File: src/rtl/memory_arbiter_if.sv
// Bus bundle between the two masters, the arbiter and the single memory slave.
// The slave modport is the arbiter's view; the master modport is the
// environment's view (both masters plus the memory).
interface memory_arbiter_if #(
   parameter int ADDR_WIDTH = 32,
   parameter int DATA_WIDTH = 32
);
   logic                  m0_req;
   logic                  m0_we;
   logic [ADDR_WIDTH-1:0] m0_addr;
   logic [DATA_WIDTH-1:0] m0_wdata;
   logic [DATA_WIDTH-1:0] m0_rdata;
   logic                  m0_ack;
   logic                  m0_err;

   logic                  m1_req;
   logic                  m1_we;
   logic [ADDR_WIDTH-1:0] m1_addr;
   logic [DATA_WIDTH-1:0] m1_wdata;
   logic [DATA_WIDTH-1:0] m1_rdata;
   logic                  m1_ack;
   logic                  m1_err;

   logic                  mem_read;
   logic                  mem_write;
   logic [ADDR_WIDTH-1:0] mem_addr;
   logic [DATA_WIDTH-1:0] mem_wdata;
   logic [DATA_WIDTH-1:0] mem_rdata;
   logic                  mem_ack;

   logic                  busy;
   logic                  grant;

   modport slave (
      input  m0_req, m0_we, m0_addr, m0_wdata,
      output m0_rdata, m0_ack, m0_err,
      input  m1_req, m1_we, m1_addr, m1_wdata,
      output m1_rdata, m1_ack, m1_err,
      output mem_read, mem_write, mem_addr, mem_wdata,
      input  mem_rdata, mem_ack,
      output busy, grant
   );

   modport master (
      output m0_req, m0_we, m0_addr, m0_wdata,
      input  m0_rdata, m0_ack, m0_err,
      output m1_req, m1_we, m1_addr, m1_wdata,
      input  m1_rdata, m1_ack, m1_err,
      input  mem_read, mem_write, mem_addr, mem_wdata,
      output mem_rdata, mem_ack,
      input  busy, grant
   );
endinterface

File: src/rtl/memory_arbiter.sv
// Two-master round-robin arbiter for the unified memory port.
// One transfer in flight at a time: IDLE arbitrates, BUSY drives the slave
// until mem_ack or watchdog expiry, RESP returns a one-cycle ack to the owner.
module memory_arbiter #(
   parameter int ADDR_WIDTH = 32,
   parameter int DATA_WIDTH = 32,
   parameter int TIMEOUT    = 255
) (
   input logic               clk,
   input logic               reset,
   memory_arbiter_if.slave   bus
);

   // Counter wide enough for TIMEOUT; a single bit suffices when disabled.
   localparam int CNT_W    = (TIMEOUT == 0) ? 1 : $clog2(TIMEOUT + 1);
   localparam int LAST_INT = (TIMEOUT == 0) ? 0 : TIMEOUT - 1;
   localparam logic [CNT_W-1:0] CNT_LAST = LAST_INT[CNT_W-1:0];

   typedef enum logic [1:0] {IDLE, BUSY, RESP} state_t;

   state_t            state_reg, state_next;
   logic              owner_reg, owner_next;
   logic              last_grant_reg, last_grant_next;
   logic [CNT_W-1:0]  cnt_reg, cnt_next;
   logic              done_ok, done_tmo;
   logic              pick;

   // Master-side request fields gathered into vectors so the owner can index them.
   logic [1:0]            req_vec;
   logic [1:0]            we_vec;
   logic [ADDR_WIDTH-1:0] addr_vec  [2];
   logic [DATA_WIDTH-1:0] wdata_vec [2];

   assign req_vec      = {bus.m1_req, bus.m0_req};
   assign we_vec       = {bus.m1_we,  bus.m0_we};
   assign addr_vec[0]  = bus.m0_addr;
   assign addr_vec[1]  = bus.m1_addr;
   assign wdata_vec[0] = bus.m0_wdata;
   assign wdata_vec[1] = bus.m1_wdata;

   // On a tie the master that did not win last time gets the bus.
   assign pick = (&req_vec) ? ~last_grant_reg : req_vec[1];

   // Next-state logic: arbitration, slave completion and watchdog.
   always_comb begin
      state_next      = state_reg;
      owner_next      = owner_reg;
      last_grant_next = last_grant_reg;
      cnt_next        = cnt_reg;
      done_ok         = 1'b0;
      done_tmo        = 1'b0;
      case (state_reg)
         IDLE: begin
            if (|req_vec) begin
               owner_next      = pick;
               last_grant_next = pick;
               cnt_next        = '0;
               state_next      = BUSY;
            end
         end
         BUSY: begin
            if (bus.mem_ack) begin
               // A late ack on the expiry cycle still counts as success.
               done_ok    = 1'b1;
               state_next = RESP;
            end else if (TIMEOUT != 0) begin
               if (cnt_reg == CNT_LAST) begin
                  done_tmo   = 1'b1;
                  state_next = RESP;
               end else begin
                  cnt_next = cnt_reg + 1'b1;
               end
            end
         end
         RESP: begin
            state_next = IDLE;
         end
         default: begin
            state_next = IDLE;
         end
      endcase
   end

   // Arbiter state register.
   always_ff @(posedge clk) begin
      if (reset) begin
         state_reg      <= IDLE;
         owner_reg      <= 1'b0;
         last_grant_reg <= 1'b1;
         cnt_reg        <= '0;
      end else begin
         state_reg      <= state_next;
         owner_reg      <= owner_next;
         last_grant_reg <= last_grant_next;
         cnt_reg        <= cnt_next;
      end
   end

   // Per-master response registers: ack/err live for the RESP cycle only,
   // rdata holds until that master's next completion.
   genvar gi;
   generate
      for (gi = 0; gi < 2; gi++) begin : g_master
         logic [DATA_WIDTH-1:0] rdata_reg;
         logic                  ack_reg;
         logic                  err_reg;
         logic                  mine;

         assign mine = (owner_reg == 1'(gi));

         // Capture completion for this master when it owns the transfer.
         always_ff @(posedge clk) begin
            if (reset) begin
               rdata_reg <= '0;
               ack_reg   <= 1'b0;
               err_reg   <= 1'b0;
            end else begin
               ack_reg <= (done_ok | done_tmo) & mine;
               err_reg <= done_tmo & mine;
               if (done_ok && mine) begin
                  rdata_reg <= bus.mem_rdata;
               end else if (done_tmo && mine) begin
                  rdata_reg <= '0;
               end
            end
         end
      end
   endgenerate

   assign bus.m0_rdata = g_master[0].rdata_reg;
   assign bus.m0_ack   = g_master[0].ack_reg;
   assign bus.m0_err   = g_master[0].err_reg;
   assign bus.m1_rdata = g_master[1].rdata_reg;
   assign bus.m1_ack   = g_master[1].ack_reg;
   assign bus.m1_err   = g_master[1].err_reg;

   // Slave side is driven only in BUSY, straight from the owner's fields.
   assign bus.mem_read  = (state_reg == BUSY) & ~we_vec[owner_reg];
   assign bus.mem_write = (state_reg == BUSY) &  we_vec[owner_reg];
   assign bus.mem_addr  = (state_reg == BUSY) ? addr_vec[owner_reg]  : '0;
   assign bus.mem_wdata = (state_reg == BUSY) ? wdata_vec[owner_reg] : '0;

   assign bus.busy  = (state_reg != IDLE);
   assign bus.grant = (state_reg != IDLE) & owner_reg;

endmodule

File: src/flat_wrapper.sv
// flat-port wrapper written by rule: the top's interface ports become plain ports
module memory_arbiter_flat 
#(
   parameter int ADDR_WIDTH = 32,
   parameter int DATA_WIDTH = 32,
   parameter int TIMEOUT    = 255
)
  (clk, reset, bus_m0_req, bus_m0_we, bus_m0_addr, bus_m0_wdata, bus_m0_rdata, bus_m0_ack, bus_m0_err, bus_m1_req, bus_m1_we, bus_m1_addr, bus_m1_wdata, bus_m1_rdata, bus_m1_ack, bus_m1_err, bus_mem_read, bus_mem_write, bus_mem_addr, bus_mem_wdata, bus_mem_rdata, bus_mem_ack, bus_busy, bus_grant);
  memory_arbiter_if #(.ADDR_WIDTH(ADDR_WIDTH), .DATA_WIDTH(DATA_WIDTH)) bus_i ();
  input logic clk;
  input logic reset;
  input wire logic [$bits(bus_i.m0_req)-1:0] bus_m0_req;
  input wire logic [$bits(bus_i.m0_we)-1:0] bus_m0_we;
  input wire logic [$bits(bus_i.m0_addr)-1:0] bus_m0_addr;
  input wire logic [$bits(bus_i.m0_wdata)-1:0] bus_m0_wdata;
  output wire logic [$bits(bus_i.m0_rdata)-1:0] bus_m0_rdata;
  output wire logic [$bits(bus_i.m0_ack)-1:0] bus_m0_ack;
  output wire logic [$bits(bus_i.m0_err)-1:0] bus_m0_err;
  input wire logic [$bits(bus_i.m1_req)-1:0] bus_m1_req;
  input wire logic [$bits(bus_i.m1_we)-1:0] bus_m1_we;
  input wire logic [$bits(bus_i.m1_addr)-1:0] bus_m1_addr;
  input wire logic [$bits(bus_i.m1_wdata)-1:0] bus_m1_wdata;
  output wire logic [$bits(bus_i.m1_rdata)-1:0] bus_m1_rdata;
  output wire logic [$bits(bus_i.m1_ack)-1:0] bus_m1_ack;
  output wire logic [$bits(bus_i.m1_err)-1:0] bus_m1_err;
  output wire logic [$bits(bus_i.mem_read)-1:0] bus_mem_read;
  output wire logic [$bits(bus_i.mem_write)-1:0] bus_mem_write;
  output wire logic [$bits(bus_i.mem_addr)-1:0] bus_mem_addr;
  output wire logic [$bits(bus_i.mem_wdata)-1:0] bus_mem_wdata;
  input wire logic [$bits(bus_i.mem_rdata)-1:0] bus_mem_rdata;
  input wire logic [$bits(bus_i.mem_ack)-1:0] bus_mem_ack;
  output wire logic [$bits(bus_i.busy)-1:0] bus_busy;
  output wire logic [$bits(bus_i.grant)-1:0] bus_grant;
  assign bus_i.m0_req = bus_m0_req;
  assign bus_i.m0_we = bus_m0_we;
  assign bus_i.m0_addr = bus_m0_addr;
  assign bus_i.m0_wdata = bus_m0_wdata;
  assign bus_m0_rdata = bus_i.m0_rdata;
  assign bus_m0_ack = bus_i.m0_ack;
  assign bus_m0_err = bus_i.m0_err;
  assign bus_i.m1_req = bus_m1_req;
  assign bus_i.m1_we = bus_m1_we;
  assign bus_i.m1_addr = bus_m1_addr;
  assign bus_i.m1_wdata = bus_m1_wdata;
  assign bus_m1_rdata = bus_i.m1_rdata;
  assign bus_m1_ack = bus_i.m1_ack;
  assign bus_m1_err = bus_i.m1_err;
  assign bus_mem_read = bus_i.mem_read;
  assign bus_mem_write = bus_i.mem_write;
  assign bus_mem_addr = bus_i.mem_addr;
  assign bus_mem_wdata = bus_i.mem_wdata;
  assign bus_i.mem_rdata = bus_mem_rdata;
  assign bus_i.mem_ack = bus_mem_ack;
  assign bus_busy = bus_i.busy;
  assign bus_grant = bus_i.grant;
  memory_arbiter #(.ADDR_WIDTH(ADDR_WIDTH), .DATA_WIDTH(DATA_WIDTH), .TIMEOUT(TIMEOUT)) u_core (.clk(clk), .reset(reset), .bus(bus_i));
endmodule
File: config.mk
export PLATFORM = ihp-sg13g2
export DESIGN_NAME = memory_arbiter_flat
export DESIGN_NICKNAME = d
export VERILOG_FILES = /design/src/rtl/memory_arbiter_if.sv /design/src/rtl/memory_arbiter.sv /design/src/flat_wrapper.sv
export SDC_FILE = /design/constraint.sdc
export NUM_CORES = 1
export LEC_CHECK = 0
export BUFFER_PORTS_ARGS = -buffer_cell sg13g2_buf_2
export CORE_MARGIN = 22
export CORE_UTILIZATION = 23
export DETAILED_ROUTE_END_ITERATION = 12
export GPL_ROUTABILITY_DRIVEN = 1
export SETUP_SLACK_MARGIN = 0.15
export SYNTH_ARGS = -nofsm -noshare
export SYNTH_HDL_FRONTEND = slang
export SYNTH_SLANG_ARGS = --single-unit
File: constraint.sdc
create_clock -name clk -period 1.2 [get_ports clk]
set_clock_uncertainty 0.15 [all_clocks]
set_input_delay 0.12 -clock clk [delete_from_list [all_inputs] [get_ports clk]]
set_output_delay 0.12 -clock clk [all_outputs]
set_load 0.03 [all_outputs]
# After elaboration in Yosys (flattened, before gate mapping)
# Index checks and enable logic that the tools add are counted.
# totals
register_bits	80
inputBits	167
output_inout_bits	136
word_cells	73
# op_classes
n_addsub	1
n_lt_le_gt_ge	2
n_eq_ne	6
n_mux	28
bitwise	12
n_reduce_logical	14
# op_table
operator	n
$mux W32	12
$mux W8	3
$pmux W8 S2	1
$add A8 B1 Y8 const B	1
$eq A8 B8 Y1 const B	1
$mux W1	8
$reduce_bool A2 Y1	4
$and A1 B1 Y1	7
$mux W2	3
$reduce_and A2 Y1	3
$logic_and A1 B1 Y1	4
$ne A2 B2 Y1 const B	2
$pmux W2 S2	1
$reduce_and A4 Y1	1
$ne A3 B2 Y1 const B	1
$not A1 Y1	3
$eq A2 B1 Y1 const B	1
$ge A2 B2 Y1 const B	1
$logic_not A2 Y1	1
$lt A1 B2 Y1 const B	1
$ne A2 B1 Y1 const B	1
$not A1 Y2	1
$reduce_or A2 Y1	1
$or A1 B1 Y1	1

# Longest topological paths before layout
# Gate-level depths: netlist of the first run.
# depth
word_depth	7
mapped_depth	8
depth_no_buf	4

# Least setup slack after synthesis of the first run
# No wires, ideal clock.
# synth_timing
path_kind	register -> output
startpoint	reg u_core.state_reg[0]
endpoint	out bus_mem_addr[10]
arrival_ns	0.937
required_ns	0.930
path_slack_ns	-0.007
path_stages_with_launch	8
path_buffers	5
path_cell_list	dfrbpq_1 -> buf_4 -> nand2b_1 -> buf_2 -> buf_4 -> buf_2 -> buf_2 -> a21oi_1
# synth_between
elab_chain_cells	2
# synth_rtl
item	line_no	source
from (decl)	memory_arbiter.sv:21	state_t state_reg, state_next;
from (signal assigned)	memory_arbiter.sv:92	state_reg <= state_next;
$eq A2 B1 Y1	memory_arbiter.sv:140	assign bus.mem_addr = (state_reg == BUSY) ? addr_vec[owner_reg] : '0;
$mux W32	memory_arbiter.sv:140	
to (decl)	flat_wrapper.sv:28	output wire logic [$bits(bus_i.mem_addr)-1:0] bus_mem_addr;
# No other way between the ends.

# Final worst setup path of the first run
# layout_timing
startpoint	reg u_core.owner_reg, in the netlist u_core.g_master[1].mine
endpoint	out bus_mem_wdata[4]
# layout_between
elab_chain_cells	5
# layout_rtl
item	line_no	source
from (decl)	memory_arbiter.sv:22	logic owner_reg, owner_next;
from (signal assigned)	memory_arbiter.sv:93	owner_reg <= owner_next;
$not A1 Y2 (implied by the code)	memory_arbiter.sv:141	assign bus.mem_wdata = (state_reg == BUSY) ? wdata_vec[owner_reg] : '0;
$mux W32 (implied by the code) (3 in a row)	memory_arbiter.sv:141	
$mux W32	memory_arbiter.sv:141	
to (decl)	flat_wrapper.sv:29	output wire logic [$bits(bus_i.mem_wdata)-1:0] bus_mem_wdata;
# No other way between the ends. The select of a mux whose other input is x is not followed.

==> summary.md, run 1 <==
| Metric | Value |
|---|---|
| Result of the run | `complete, but fails checks` |
| Failing checks | `fanout limit, setup timing` |
| Ranking of synthesized cells by instance count | `165 x nand2_1, 163 x a21oi_1, 97 x nor3_1` |
| Max-Slew Margin vs Limit | `0.9160` |
| Unrepaired setup endpoints after global routing | `yes` |
| Via count | `slightly above 7000` |
| R2r startpoint | `u_core.state_reg[0]` |
| Area of the die | `61970 µm²` |
| Cell family with most CP delay | `buffers and inverters` |
| Area share of the largest cell type after synthesis | `0.4057` |
| Crit path DAT | `between 1 and 1.5 ns` |
| Endpoint of the worst register-to-register path | `u_core.cnt_reg[6]` |
| Clock tree buffer depth | `2` |
| Number of synthesized register bits | `80` |
| # rows | `between 50 and 60` |
| Pwr/cell area | `466.7 nW/µm²` |
| Total of warnings raised by yosys | `1` |
| Global-route total usage across every layer | `0.08086` |
| Final standard cell utilization of the core | `0.4786` |
| Number of endpoints failing setup at the final stage | `between 100 and 150` |
| Tap cell instance count | `0` |
| Final antenna diode count | `0` |
| Half-perimeter wire length of the detailed placement result | `29.25 mm` |
| Post-route insts no fill | `approximately 1300` |
| Destination of the worst hold path | `u_core.bus.m0_rdata[27]` |
| CP Launch Point | `u_core.g_master[1].mine` |
| Largest cells by area after synthesis | `dfrbpq_1 41%, a21oi_1 15%, nand2_1 12%, nor3_1 9.1%, nand3_1 6.8%` |
| Slowest Stage Delay on Critical Path | `roughly 0.23 ns` |
| DR vias/cell | `~5.6` |
| I/O pins | `303` |
| Register area share after synthesis | `0.4057` |
| Critical path launch point type | `register` |
| Worst endpoint required time | `around 0.93 ns` |
| Clock insertion delay at the later pin of the skew report | `around 0.30 ns` |
| Syn-to-layout area delta | `106.8%` |
| Cell area after layout | `around 20000 µm²` |
| Cell area after technology mapping | `9660 µm²` |
| Top fanout value on the critical path | `8` |
| Layout filler cell count | `between 2000 and 2500` |
| Antenna violations before repair | `0` |
| Cell at the slowest stage of the critical path | `dfrbpq_2` |
| Crit path time final | `roughly 1.4 ns` |
| Horizontal extent of the die | `248.9 µm` |
| Placement Setup Slack | `-0.08665 ns` |
| Std-Cell Core Area | `roughly 42000 µm²` |
| Kind of path behind the tightest hold check | `input port to register` |
| Gp weighted congestion | `slightly above 0.6` |
| Drt wl/cell | `approximately 31 µm` |
| Total Power Consumption | `slightly above 9 mW` |
| WP buf/inv | `4` |
| Total overflow reported by the global router | `0` |
| Number of cell instances on the worst register-to-register path | `10` |
| Area of placed instances | `between 10000 and 15000 µm²` |
| Number of nets with antenna violations after routing | `0` |
| Worst setup path class | `register to output port` |
| Hold WS | `roughly 0.027 ns` |
| Maximum vdd drop | `about 14 mV` |
| Worst Slack Setup Final | `-0.1976 ns` |
| CP endpoint kind | `output port` |
| Cells after Synth | `approximately 740` |
| Peak clock frequency supported by timing | `715.5 MHz` |
| Y dimension of the die | `approximately 250 µm` |
| Global-route wire length before repair | `55.69 mm` |
| Cell taking the most area after synthesis | `dfrbpq_1` |
| Clock H-tree levels | `4` |
| Depth of the worst hold-timing path | `4` |
| Residual DRC | `0` |
| Clock buffers created by TritonCTS | `17` |
| Clock sinks | `80` |
| TritonCTS clock tree | `done` |
| Total count of hold-check failures in the final report | `0` |
| Start point of the worst min-delay path | `reset` |
| Slew at the pin closest to its max-slew limit | `~0.21 ns` |
| Starting utilization of the core area | `0.2314` |
| Number of global-route vias before repair | `~7100` |
| Number of nets in the final layout | `1463` |
| Synth Flop Type | `dfrbpq_1` |
| Most frequent cell after synthesis | `nand2_1` |
| Number of buffers inserted by port buffering | `around 300` |
| DP Cell Count | `around 1200` |
| Reg2Reg Setup Slack | `-0.06 ns` |
| Critical Path, Cell by Cell | `buf_8 > buf_8 > buf_8 > nand2_1 > a21oi_1 > buf_2` |
| Ratio of cells with drive above 1 in the final layout | `0.5456` |
| Clock slew at the register clock pins of the worst setup and hold paths | `about 0.03 ns` |
| Max-fanout violation count | `1` |
| LEAKAGE | `~1600 nW` |
| Pre-antenna DRT Iters | `4` |
| Detailed Route WL | `roughly 40 mm` |
| Root Driver | `buf_8` |
| Netlist cell types | `27` |
| Largest net degree at the start of global routing | `17` |
| Mean Syn Cell Area | `around 13 µm²` |
| Violation count after the first detailed-route iteration | `455` |
| Critical path's most frequent cell | `buf_8` |
| Max-slew violations | `0` |
| Total negative setup slack | `-10.51 ns` |
| Final worst-path cycle share | `1.165` |
| Number of max-cap violations | `0` |
==> power by group <==
part	switching (mW)	internal (mW)	total [mW]
sequential	0.0578	3.74	3.80
clock	0.885	1.99	2.88
combinational	1.23	1.41	2.64
==> worst reg2reg max path: cells and delay by family (launching register included) <==
kind	cells	stage delay, ns
buffers and inverters	6	0.48
DFF	1	0.19
and+or+nand+nor	4	0.33
==> cell usage in the layout (no fill, tap or decap) <==
cell,synthesis,layout
nor3_2,1,78
and4_2,1,2
or2_1,1,1
nor4_2,1,8
dfrbpq_1,80,76
nand2_1,165,150
mux2_1,2,2
nor4_1,8,1
dfrbpq_2,0,4
and2_1,7,6
nor3_1,97,20
a21oi_1,163,39
a21oi_2,0,124
buf_4,8,11
nor2b_1,3,1
nand4_1,3,3
buf_8,3,117
inv_1,4,2
nand3_1,72,72
and2_2,0,1
nor2b_2,0,2
nand2b_1,3,2
dlygate4sd3_1,0,36
buf_16,0,58
nor2_2,1,14
xor2_1,1,1
tiehi,1,80
buf_1,42,61
buf_2,25,268
a21o_2,0,1
xnor2_1,4,4
inv_4,0,2
nand2_2,0,15
a21o_1,4,3
nand2b_2,0,1
nor2_1,41,28
==> worst max-delay path by stage <==
| stage | to | slack, ns | cells past startpoint |
|---|---|---|---|
| final | bus_mem_wdata[4] | -0.20 | 6 |
| after detailed placement | bus_mem_wdata[3] | -0.09 | 7 |
| after floorplan | bus_mem_addr[0] | 0.04 | 6 |
| after global routing | bus_mem_wdata[4] | -0.26 | 6 |
| after global placement | u_core.bus.m1_rdata[26] | -0.02 | 6 |
| after CTS | bus_mem_wdata[12] | -0.25 | 7 |
==> metal layers <==
layer   vias to the layer above  track usage  routed length, µm
Metal1                     3643            -                  -
Metal2                     3390       0.2109              22210
Metal3                      202       0.1198              16360
Metal4                        2     0.003405               1581
Metal5                        -            0                  2
==> cell families (layout without fill, tap and decap cells) <==
family          Yosys count  after routing  share of synthesized area
flops                    80             80                     0.4057
other cells               1             80                  0.0007513
xor+xnor                  5              5                   0.007513
simple gates            405            405                     0.3473
mux                       2              2                   0.003757
buf+inv                  82            555                    0.07663
compound gates          167            167                     0.1583
==> timing repair <==
item,4_1_cts,5_1_grt
setup endpoints to repair,142,148
setup buffers,19,24
hold endpoints to repair,66,1
pin swaps,29,74
hold buffers,35,1
gates resized for setup,333,186
==> cell type report <==
cell class / instances / area, µm² / share of cell area
Timing Repair Buffer: 534 / 8263 / 0.4137
Sequential cell: 80 / 3926 / 0.1966
Inverter: 4 / 32.66 / 0.001635
Multi-Input combinational cell: 579 / 6423 / 0.3216
Clock buffer: 17 / 749.3 / 0.03751
Tie cell: 80 / 580.6 / 0.02907
Note: power is estimated with default switching activity, not from simulation.
==> run 2, diff against run 1 <==
--- a/config.mk
+++ b/config.mk
@@ -14,3 +14,4 @@
 export SYNTH_ARGS = -nofsm -noshare
 export SYNTH_HDL_FRONTEND = slang
 export SYNTH_SLANG_ARGS = --single-unit
+export TNS_END_PERCENT = 1
==> summary.md, run 2 (synthesized netlist as in run 1, its figures left out) <==
| Metric | Value |
|---|---|
| Worst endpoint required time | `1.21 ns` |
| Starting utilization of the core area | `0.2314` |
| Peak clock frequency supported by timing | `around 740 MHz` |
| Number of nets in the final layout | `~1400` |
| Critical path capture point | `u_core.bus.m0_rdata[27]` |
| Residual DRC | `0` |
| Commonest non-fill, non-tap cells in the layout | `260 x buf_2, 149 x nand2_1, 98 x buf_8` |
| Number of buffers inserted by port buffering | `approximately 300` |
| CP endpoint kind | `register` |
| TritonCTS clock tree | `done` |
| Root Driver | `buf_8` |
| Largest net degree at the start of global routing | `17` |
| Gp weighted congestion | `0.5791` |
| Clock tree buffer depth | `2` |
| Kind of path behind the tightest hold check | `input port to register` |
| Worst Slack Setup Final | `-0.1522 ns` |
| I/O pins | `303` |
| LEAKAGE | `between 1500 and 2000 nW` |
| Via count | `roughly 7100` |
| Total overflow reported by the global router | `0` |
| Critical path launch point type | `register` |
| Clock buffers created by TritonCTS | `17` |
| Clock slew at the register clock pins of the worst setup and hold paths | `0.03 ns` |
| Clock insertion delay at the later pin of the skew report | `around 0.3 ns` |
| Maximum vdd drop | `8.114 mV` |
| DP Cell Count | `between 1000 and 1500` |
| Ratio of cells with drive above 1 in the final layout | `0.4615` |
| Number of max-cap violations | `0` |
| R2r startpoint | `u_core.state_reg[1]` |
| Number of global-route vias before repair | `7009` |
| Syn-to-layout area delta | `84.92%` |
| Unrepaired setup endpoints after global routing | `yes` |
| Hold WS | `just under 0.04 ns` |
| Final antenna diode count | `0` |
| Placement Setup Slack | `-0.05836 ns` |
| Cell family with most CP delay | `buffers and inverters` |
| Failing checks | `fanout limit, setup timing` |
| Pre-antenna DRT Iters | `4` |
| Slew at the pin closest to its max-slew limit | `0.2425 ns` |
| Final worst-path cycle share | `1.127` |
| Crit path DAT | `between 1 and 1.5 ns` |
| WP buf/inv | `7` |
| Detailed Route WL | `approximately 38 mm` |
| Total count of hold-check failures in the final report | `0` |
| DR vias/cell | `5.620` |
| Reg2Reg Setup Slack | `-0.15 ns` |
| Number of cell instances on the worst register-to-register path | `11` |
| Global-route wire length before repair | `around 54 mm` |
| Critical Path, Cell by Cell | `nand2b_2 > buf_1 > buf_1 > buf_1 > buf_1 > buf_4 > buf_16 > buf_8 > nor3_2 > a21oi_1 > a21oi_1` |
| WP depth | `11` |
| Horizontal extent of the die | `248.9 µm` |
| Most common library cell in the layout ignoring fill and taps | `buf_2` |
| Clock H-tree levels | `4` |
| Drt wl/cell | `about 30 µm` |
| Max-slew violations | `0` |
| Pwr/cell area | `between 400 and 500 nW/µm²` |
| Number of endpoints failing setup at the final stage | `between 100 and 150` |
| Half-perimeter wire length of the detailed placement result | `roughly 29 mm` |
| Crit path time final | `around 1.4 ns` |
| # rows | `54` |
| Max-Slew Margin vs Limit | `0.9033` |
| Start point of the worst min-delay path | `bus_mem_rdata[24]` |
| Layout filler cell count | `approximately 2500` |
| Total Power Consumption | `just under 9 mW` |
| Critical path's most frequent cell | `buf_1` |
| Top fanout value on the critical path | `7` |
| Final standard cell utilization of the core | `0.4280` |
| Std-Cell Core Area | `around 42000 µm²` |
| Antenna violations before repair | `0` |
| Post-route insts no fill | `around 1300` |
| Cell at the slowest stage of the critical path | `dfrbpq_2` |
| Footprint of the multi-input gates | `~5900 µm²` |
| Worst setup path class | `register to register` |
| Clock sinks | `80` |
| Max-fanout violation count | `1` |
| CP Launch Point | `u_core.state_reg[1]` |
| Violation count after the first detailed-route iteration | `487` |
| Endpoint of the worst register-to-register path | `u_core.bus.m0_rdata[27]` |
| Y dimension of the die | `between 200 and 250 µm` |
| Footprint of the flip-flops and latches | `3925 µm²` |
| Result of the run | `complete, but fails checks` |
| Number of nets with antenna violations after routing | `0` |
| Tap cell instance count | `0` |
| Global-route total usage across every layer | `0.07775` |
| Area of the die | `~62000 µm²` |
| Slowest Stage Delay on Critical Path | `around 0.18 ns` |
run 2: cell count changes in the layout (fill, tap and decap cells not counted), sizes merged:
cell         change
buf             -33
dlygate4sd3      -2
run 2: worst min-delay path by stage:
stage	slack (ns)	depth (start not counted)	end
2_1_floorplan	0.08	2	u_core.g_master[1].mine
3_3_place_gp	0.13	1	u_core.state_reg[0]
3_5_place_dp	0.14	1	u_core.state_reg[0]
4_1_cts	0.006	5	u_core.bus.m1_rdata[24]
5_1_grt	0.04	5	u_core.bus.m1_rdata[24]
6_report	0.04	5	u_core.bus.m1_rdata[24]
run 2: what timing repair did:
item	CTS	global route
setup buffers	9	4
hold buffers	34	0
endpoints found under the hold margin	67	0
resized for setup	253	77
gates cloned	0	0
pin swaps	29	49
endpoints found under the setup margin	141	148
run 2: report_power, final:
| part | total (mW) | internal [mW] | switching (mW) |
|---|---|---|---|
| sequential | 3.79 | 3.74 | 0.0512 |
| combinational | 2.24 | 1.11 | 1.13 |
| clock | 2.89 | 1.99 | 0.898 |
run 2: stage by stage:
stage | instance area [µm²] | setup TNS, ns
floorplan | 10410 | 0
global placement | 14160 | -0.1421
detailed placement | 14160 | -0.6067
CTS | 17360 | -14.75
global route | 17860 | -26.42
finish | 17860 | -13.67
run 2: layer usage:
| metal | vias to the layer above | GRT usage | routed length (µm) |
|---|---|---|---|
| Metal1 | 3575 | - | - |
| Metal2 | 3280 | 0.2095 | 21630 |
| Metal3 | 221 | 0.1117 | 14790 |
| Metal4 | 0 | 0.0009223 | 1266 |
| Metal5 | - | 0 | 0 |
run 2: worst reg2reg max path, delay by kind of cell (launching register included):
kind            cells  stage delay, ns
simple gates        2            0.21
compound gates      2            0.14
buf+inv             7            0.53
flops               1            0.18
run 2: area by class of cell:
cell class,count,area share
inverter,4,0.001320
clock buffer,17,0.04195
multi-input combinational,579,0.3325
sequential,80,0.2197
timing repair buffer,499,0.3721
tie,80,0.03250
==> run 3, diff against run 2 <==
--- a/config.mk
+++ b/config.mk
@@ -5,12 +5,13 @@
 export SDC_FILE = /design/constraint.sdc
 export NUM_CORES = 1
 export LEC_CHECK = 0
+export ABC_AREA = 1
 export BUFFER_PORTS_ARGS = -buffer_cell sg13g2_buf_2
-export CORE_MARGIN = 22
+export CORE_MARGIN = 20
 export CORE_UTILIZATION = 23
 export DETAILED_ROUTE_END_ITERATION = 12
 export GPL_ROUTABILITY_DRIVEN = 1
-export SETUP_SLACK_MARGIN = 0.15
+export SETUP_SLACK_MARGIN = 0.05
 export SYNTH_ARGS = -nofsm -noshare
 export SYNTH_HDL_FRONTEND = slang
 export SYNTH_SLANG_ARGS = --single-unit
==> summary.md, run 3 <==
| Metric | Value |
|---|---|
| Total count of hold-check failures in the final report | `0` |
| Clock tree buffer depth | `2` |
| TritonCTS clock tree | `done` |
| Maximum vdd drop | `10.31 mV` |
| Most frequent cell after synthesis | `nand2_1` |
| Hold WS | `0.1046 ns` |
| Failing checks | `fanout limit, setup timing` |
| Footprint of the multi-input gates | `about 3800 µm²` |
| Clock slew at the register clock pins of the worst setup and hold paths | `around 0.030 ns` |
| Ratio of cells with drive above 1 in the final layout | `0.4255` |
| Half-perimeter wire length of the detailed placement result | `~24 mm` |
| Horizontal extent of the die | `234.9 µm` |
| Starting utilization of the core area | `0.2377` |
| Number of nets in the final layout | `1269` |
| Number of buffers inserted by port buffering | `~300` |
| Root Driver | `buf_8` |
| CP endpoint kind | `output port` |
| DR vias/cell | `between 4 and 5` |
| Worst setup path class | `register to output port` |
| # rows | `50` |
| Slew at the pin closest to its max-slew limit | `0.2563 ns` |
| Number of max-cap violations | `0` |
| Footprint of the flip-flops and latches | `3923 µm²` |
| Worst Slack Setup Final | `-0.1906 ns` |
| Area of the die | `55170 µm²` |
| Number of global-route vias before repair | `approximately 5600` |
| Antenna violations before repair | `0` |
| Violation count after the first detailed-route iteration | `between 400 and 500` |
| Worst endpoint required time | `a little over 0.9 ns` |
| Pre-antenna DRT Iters | `4` |
| Drt wl/cell | `~27 µm` |
| Top fanout value on the critical path | `7` |
| Tap cell instance count | `0` |
| I/O pins | `just over 300` |
| Via count | `about 5500` |
| Critical path launch point type | `register` |
| Area of placed instances | `around 13000 µm²` |
| Pwr/cell area | `~560 nW/µm²` |
| Gp weighted congestion | `0.6076` |
| Cell at the slowest stage of the critical path | `dfrbpq_2` |
| Cell area after technology mapping | `around 8700 µm²` |
| Mean Syn Cell Area | `14.44 µm²` |
| Ranking of synthesized cells by instance count | `86 x nand2_1, 80 x dfrbpq_1, 79 x a21oi_1` |
| Cell taking the most area after synthesis | `dfrbpq_1` |
| Detailed Route WL | `approximately 30 mm` |
| Crit path time final | `1.391 ns` |
| Global-route wire length before repair | `a little over 40 mm` |
| Kind of path behind the tightest hold check | `input port to register` |
| Y dimension of the die | `between 200 and 250 µm` |
| Largest cells by area after synthesis | `dfrbpq_1 45%, a21oi_2 9.6%, a21oi_1 8.2%, nand3_1 7.3%, nand2_1 7.1%` |
| Result of the run | `complete, but fails checks` |
| Most common library cell in the layout ignoring fill and taps | `buf_2` |
| Clock H-tree levels | `4` |
| Commonest non-fill, non-tap cells in the layout | `314 x buf_2, 84 x nand2_1, 80 x tiehi` |
| Max-slew violations | `0` |
| Syn-to-layout area delta | `65.12%` |
| Layout filler cell count | `2330` |
| Unrepaired setup endpoints after global routing | `yes` |
| Netlist cell types | `25` |
| Synth Flop Type | `dfrbpq_1` |
| Residual DRC | `0` |
| Clock sinks | `80` |
| Number of synthesized register bits | `80` |
| Cell area after layout | `about 14000 µm²` |
| Clock insertion delay at the later pin of the skew report | `0.29 ns` |
| Area share of the largest cell type after synthesis | `0.4487` |
| Number of endpoints failing setup at the final stage | `120` |
| Crit path DAT | `between 1 and 1.5 ns` |
| Final worst-path cycle share | `1.159` |
| Total overflow reported by the global router | `0` |
| Total of warnings raised by yosys | `1` |
| Number of nets with antenna violations after routing | `0` |
| Slowest Stage Delay on Critical Path | `roughly 0.19 ns` |
| Largest net degree at the start of global routing | `17` |
| Critical Path, Cell by Cell | `inv_4 > nand2_2 > inv_4 > buf_16 > buf_2 > o21ai_1 > a21oi_1 > buf_2` |
| Cells after Synth | `between 600 and 700` |
| Peak clock frequency supported by timing | `slightly above 700 MHz` |
| Clock buffers created by TritonCTS | `17` |
| LEAKAGE | `approximately 1500 nW` |
| Reg2Reg Setup Slack | `-0.06 ns` |
| Max-fanout violation count | `1` |
| Final antenna diode count | `0` |
| Std-Cell Core Area | `36740 µm²` |
| Register area share after synthesis | `0.4487` |
| Max-Slew Margin vs Limit | `0.8978` |
| Global-route total usage across every layer | `0.06727` |
[run 3: final cells by class]
| class | count | share of cell area |
|---|---|---|
| sequential | 80 | 0.2720 |
| inverter | 79 | 0.03233 |
| timing repair buffer | 448 | 0.3393 |
| tie | 80 | 0.04026 |
| multi-input combinational | 396 | 0.2642 |
| clock buffer | 17 | 0.05196 |
[run 3: metrics by stage]
step                power [mW]  setup TNS [ns]    util  instances  setup WS (ns)
finish                   8.125          -9.934  0.3925       1100        -0.1906
global route             8.428          -23.36  0.3925       1100        -0.2935
floorplan                4.469               0       -        684        0.01315
detailed placement       5.068          -2.452  0.3434       1045        -0.1862
global placement         5.056         -0.1516  0.3432       1044       -0.01958
CTS                      8.151          -13.69  0.3878       1100        -0.1876
[run 3: critical path: cells and delay by family (launching register included)]
family                 cells  cell delay (ns)
AOI/OAI and AO/OA          2             0.16
DFF                        1             0.19
buffers and inverters      5             0.41
and+or+nand+nor            1             0.07
[run 3: final timing paths]
check | startpoint | to | cells past startpoint
worst max-delay path | u_core.state_reg[1] | bus_mem_addr[1] | 8
worst min-delay path | bus_mem_ack | u_core.bus.m0_rdata[15] | 6
worst max register to register | u_core.state_reg[1] | u_core.bus.m1_rdata[25] | 10
worst min register to register | u_core.g_master[1].mine | u_core.bus.m0_err | 1
[run 3: per-layer routing]
layer | vias up | share of wire | GRT usage | wire (µm)
Metal5 | - | 0.00031 | 0 | 9
Metal2 | 2404 | 0.53 | 0.1652 | 15620
Metal4 | 2 | 0.027 | 0.002624 | 787
Metal3 | 92 | 0.44 | 0.1076 | 12790
Metal1 | 2986 | - | - | -
[run 3: repair_timing]
item	CTS	global route
setup buffers	2	0
setup endpoints to repair	134	144
endpoints found under the hold margin	71	0
hold buffers	36	0
pin swaps	3	7
resized for setup	48	27
[run 3: where the power goes]
group / switching [mW] / internal (mW) / total [mW]
registers: 0.0294 / 3.71 / 3.74
logic: 0.821 / 0.688 / 1.51
clock network: 0.880 / 1.99 / 2.87
[run 3: kinds of logic (layout without fill, tap and decap cells)]
group                  after synthesis  after routing  synth area share
AOI/OAI and AO/OA                  205            205            0.2495
buffers and inverters              128            544            0.1192
DFF                                 80             80            0.4487
other                                1             80         0.0008309
and+or+nand+nor                    191            191            0.1818
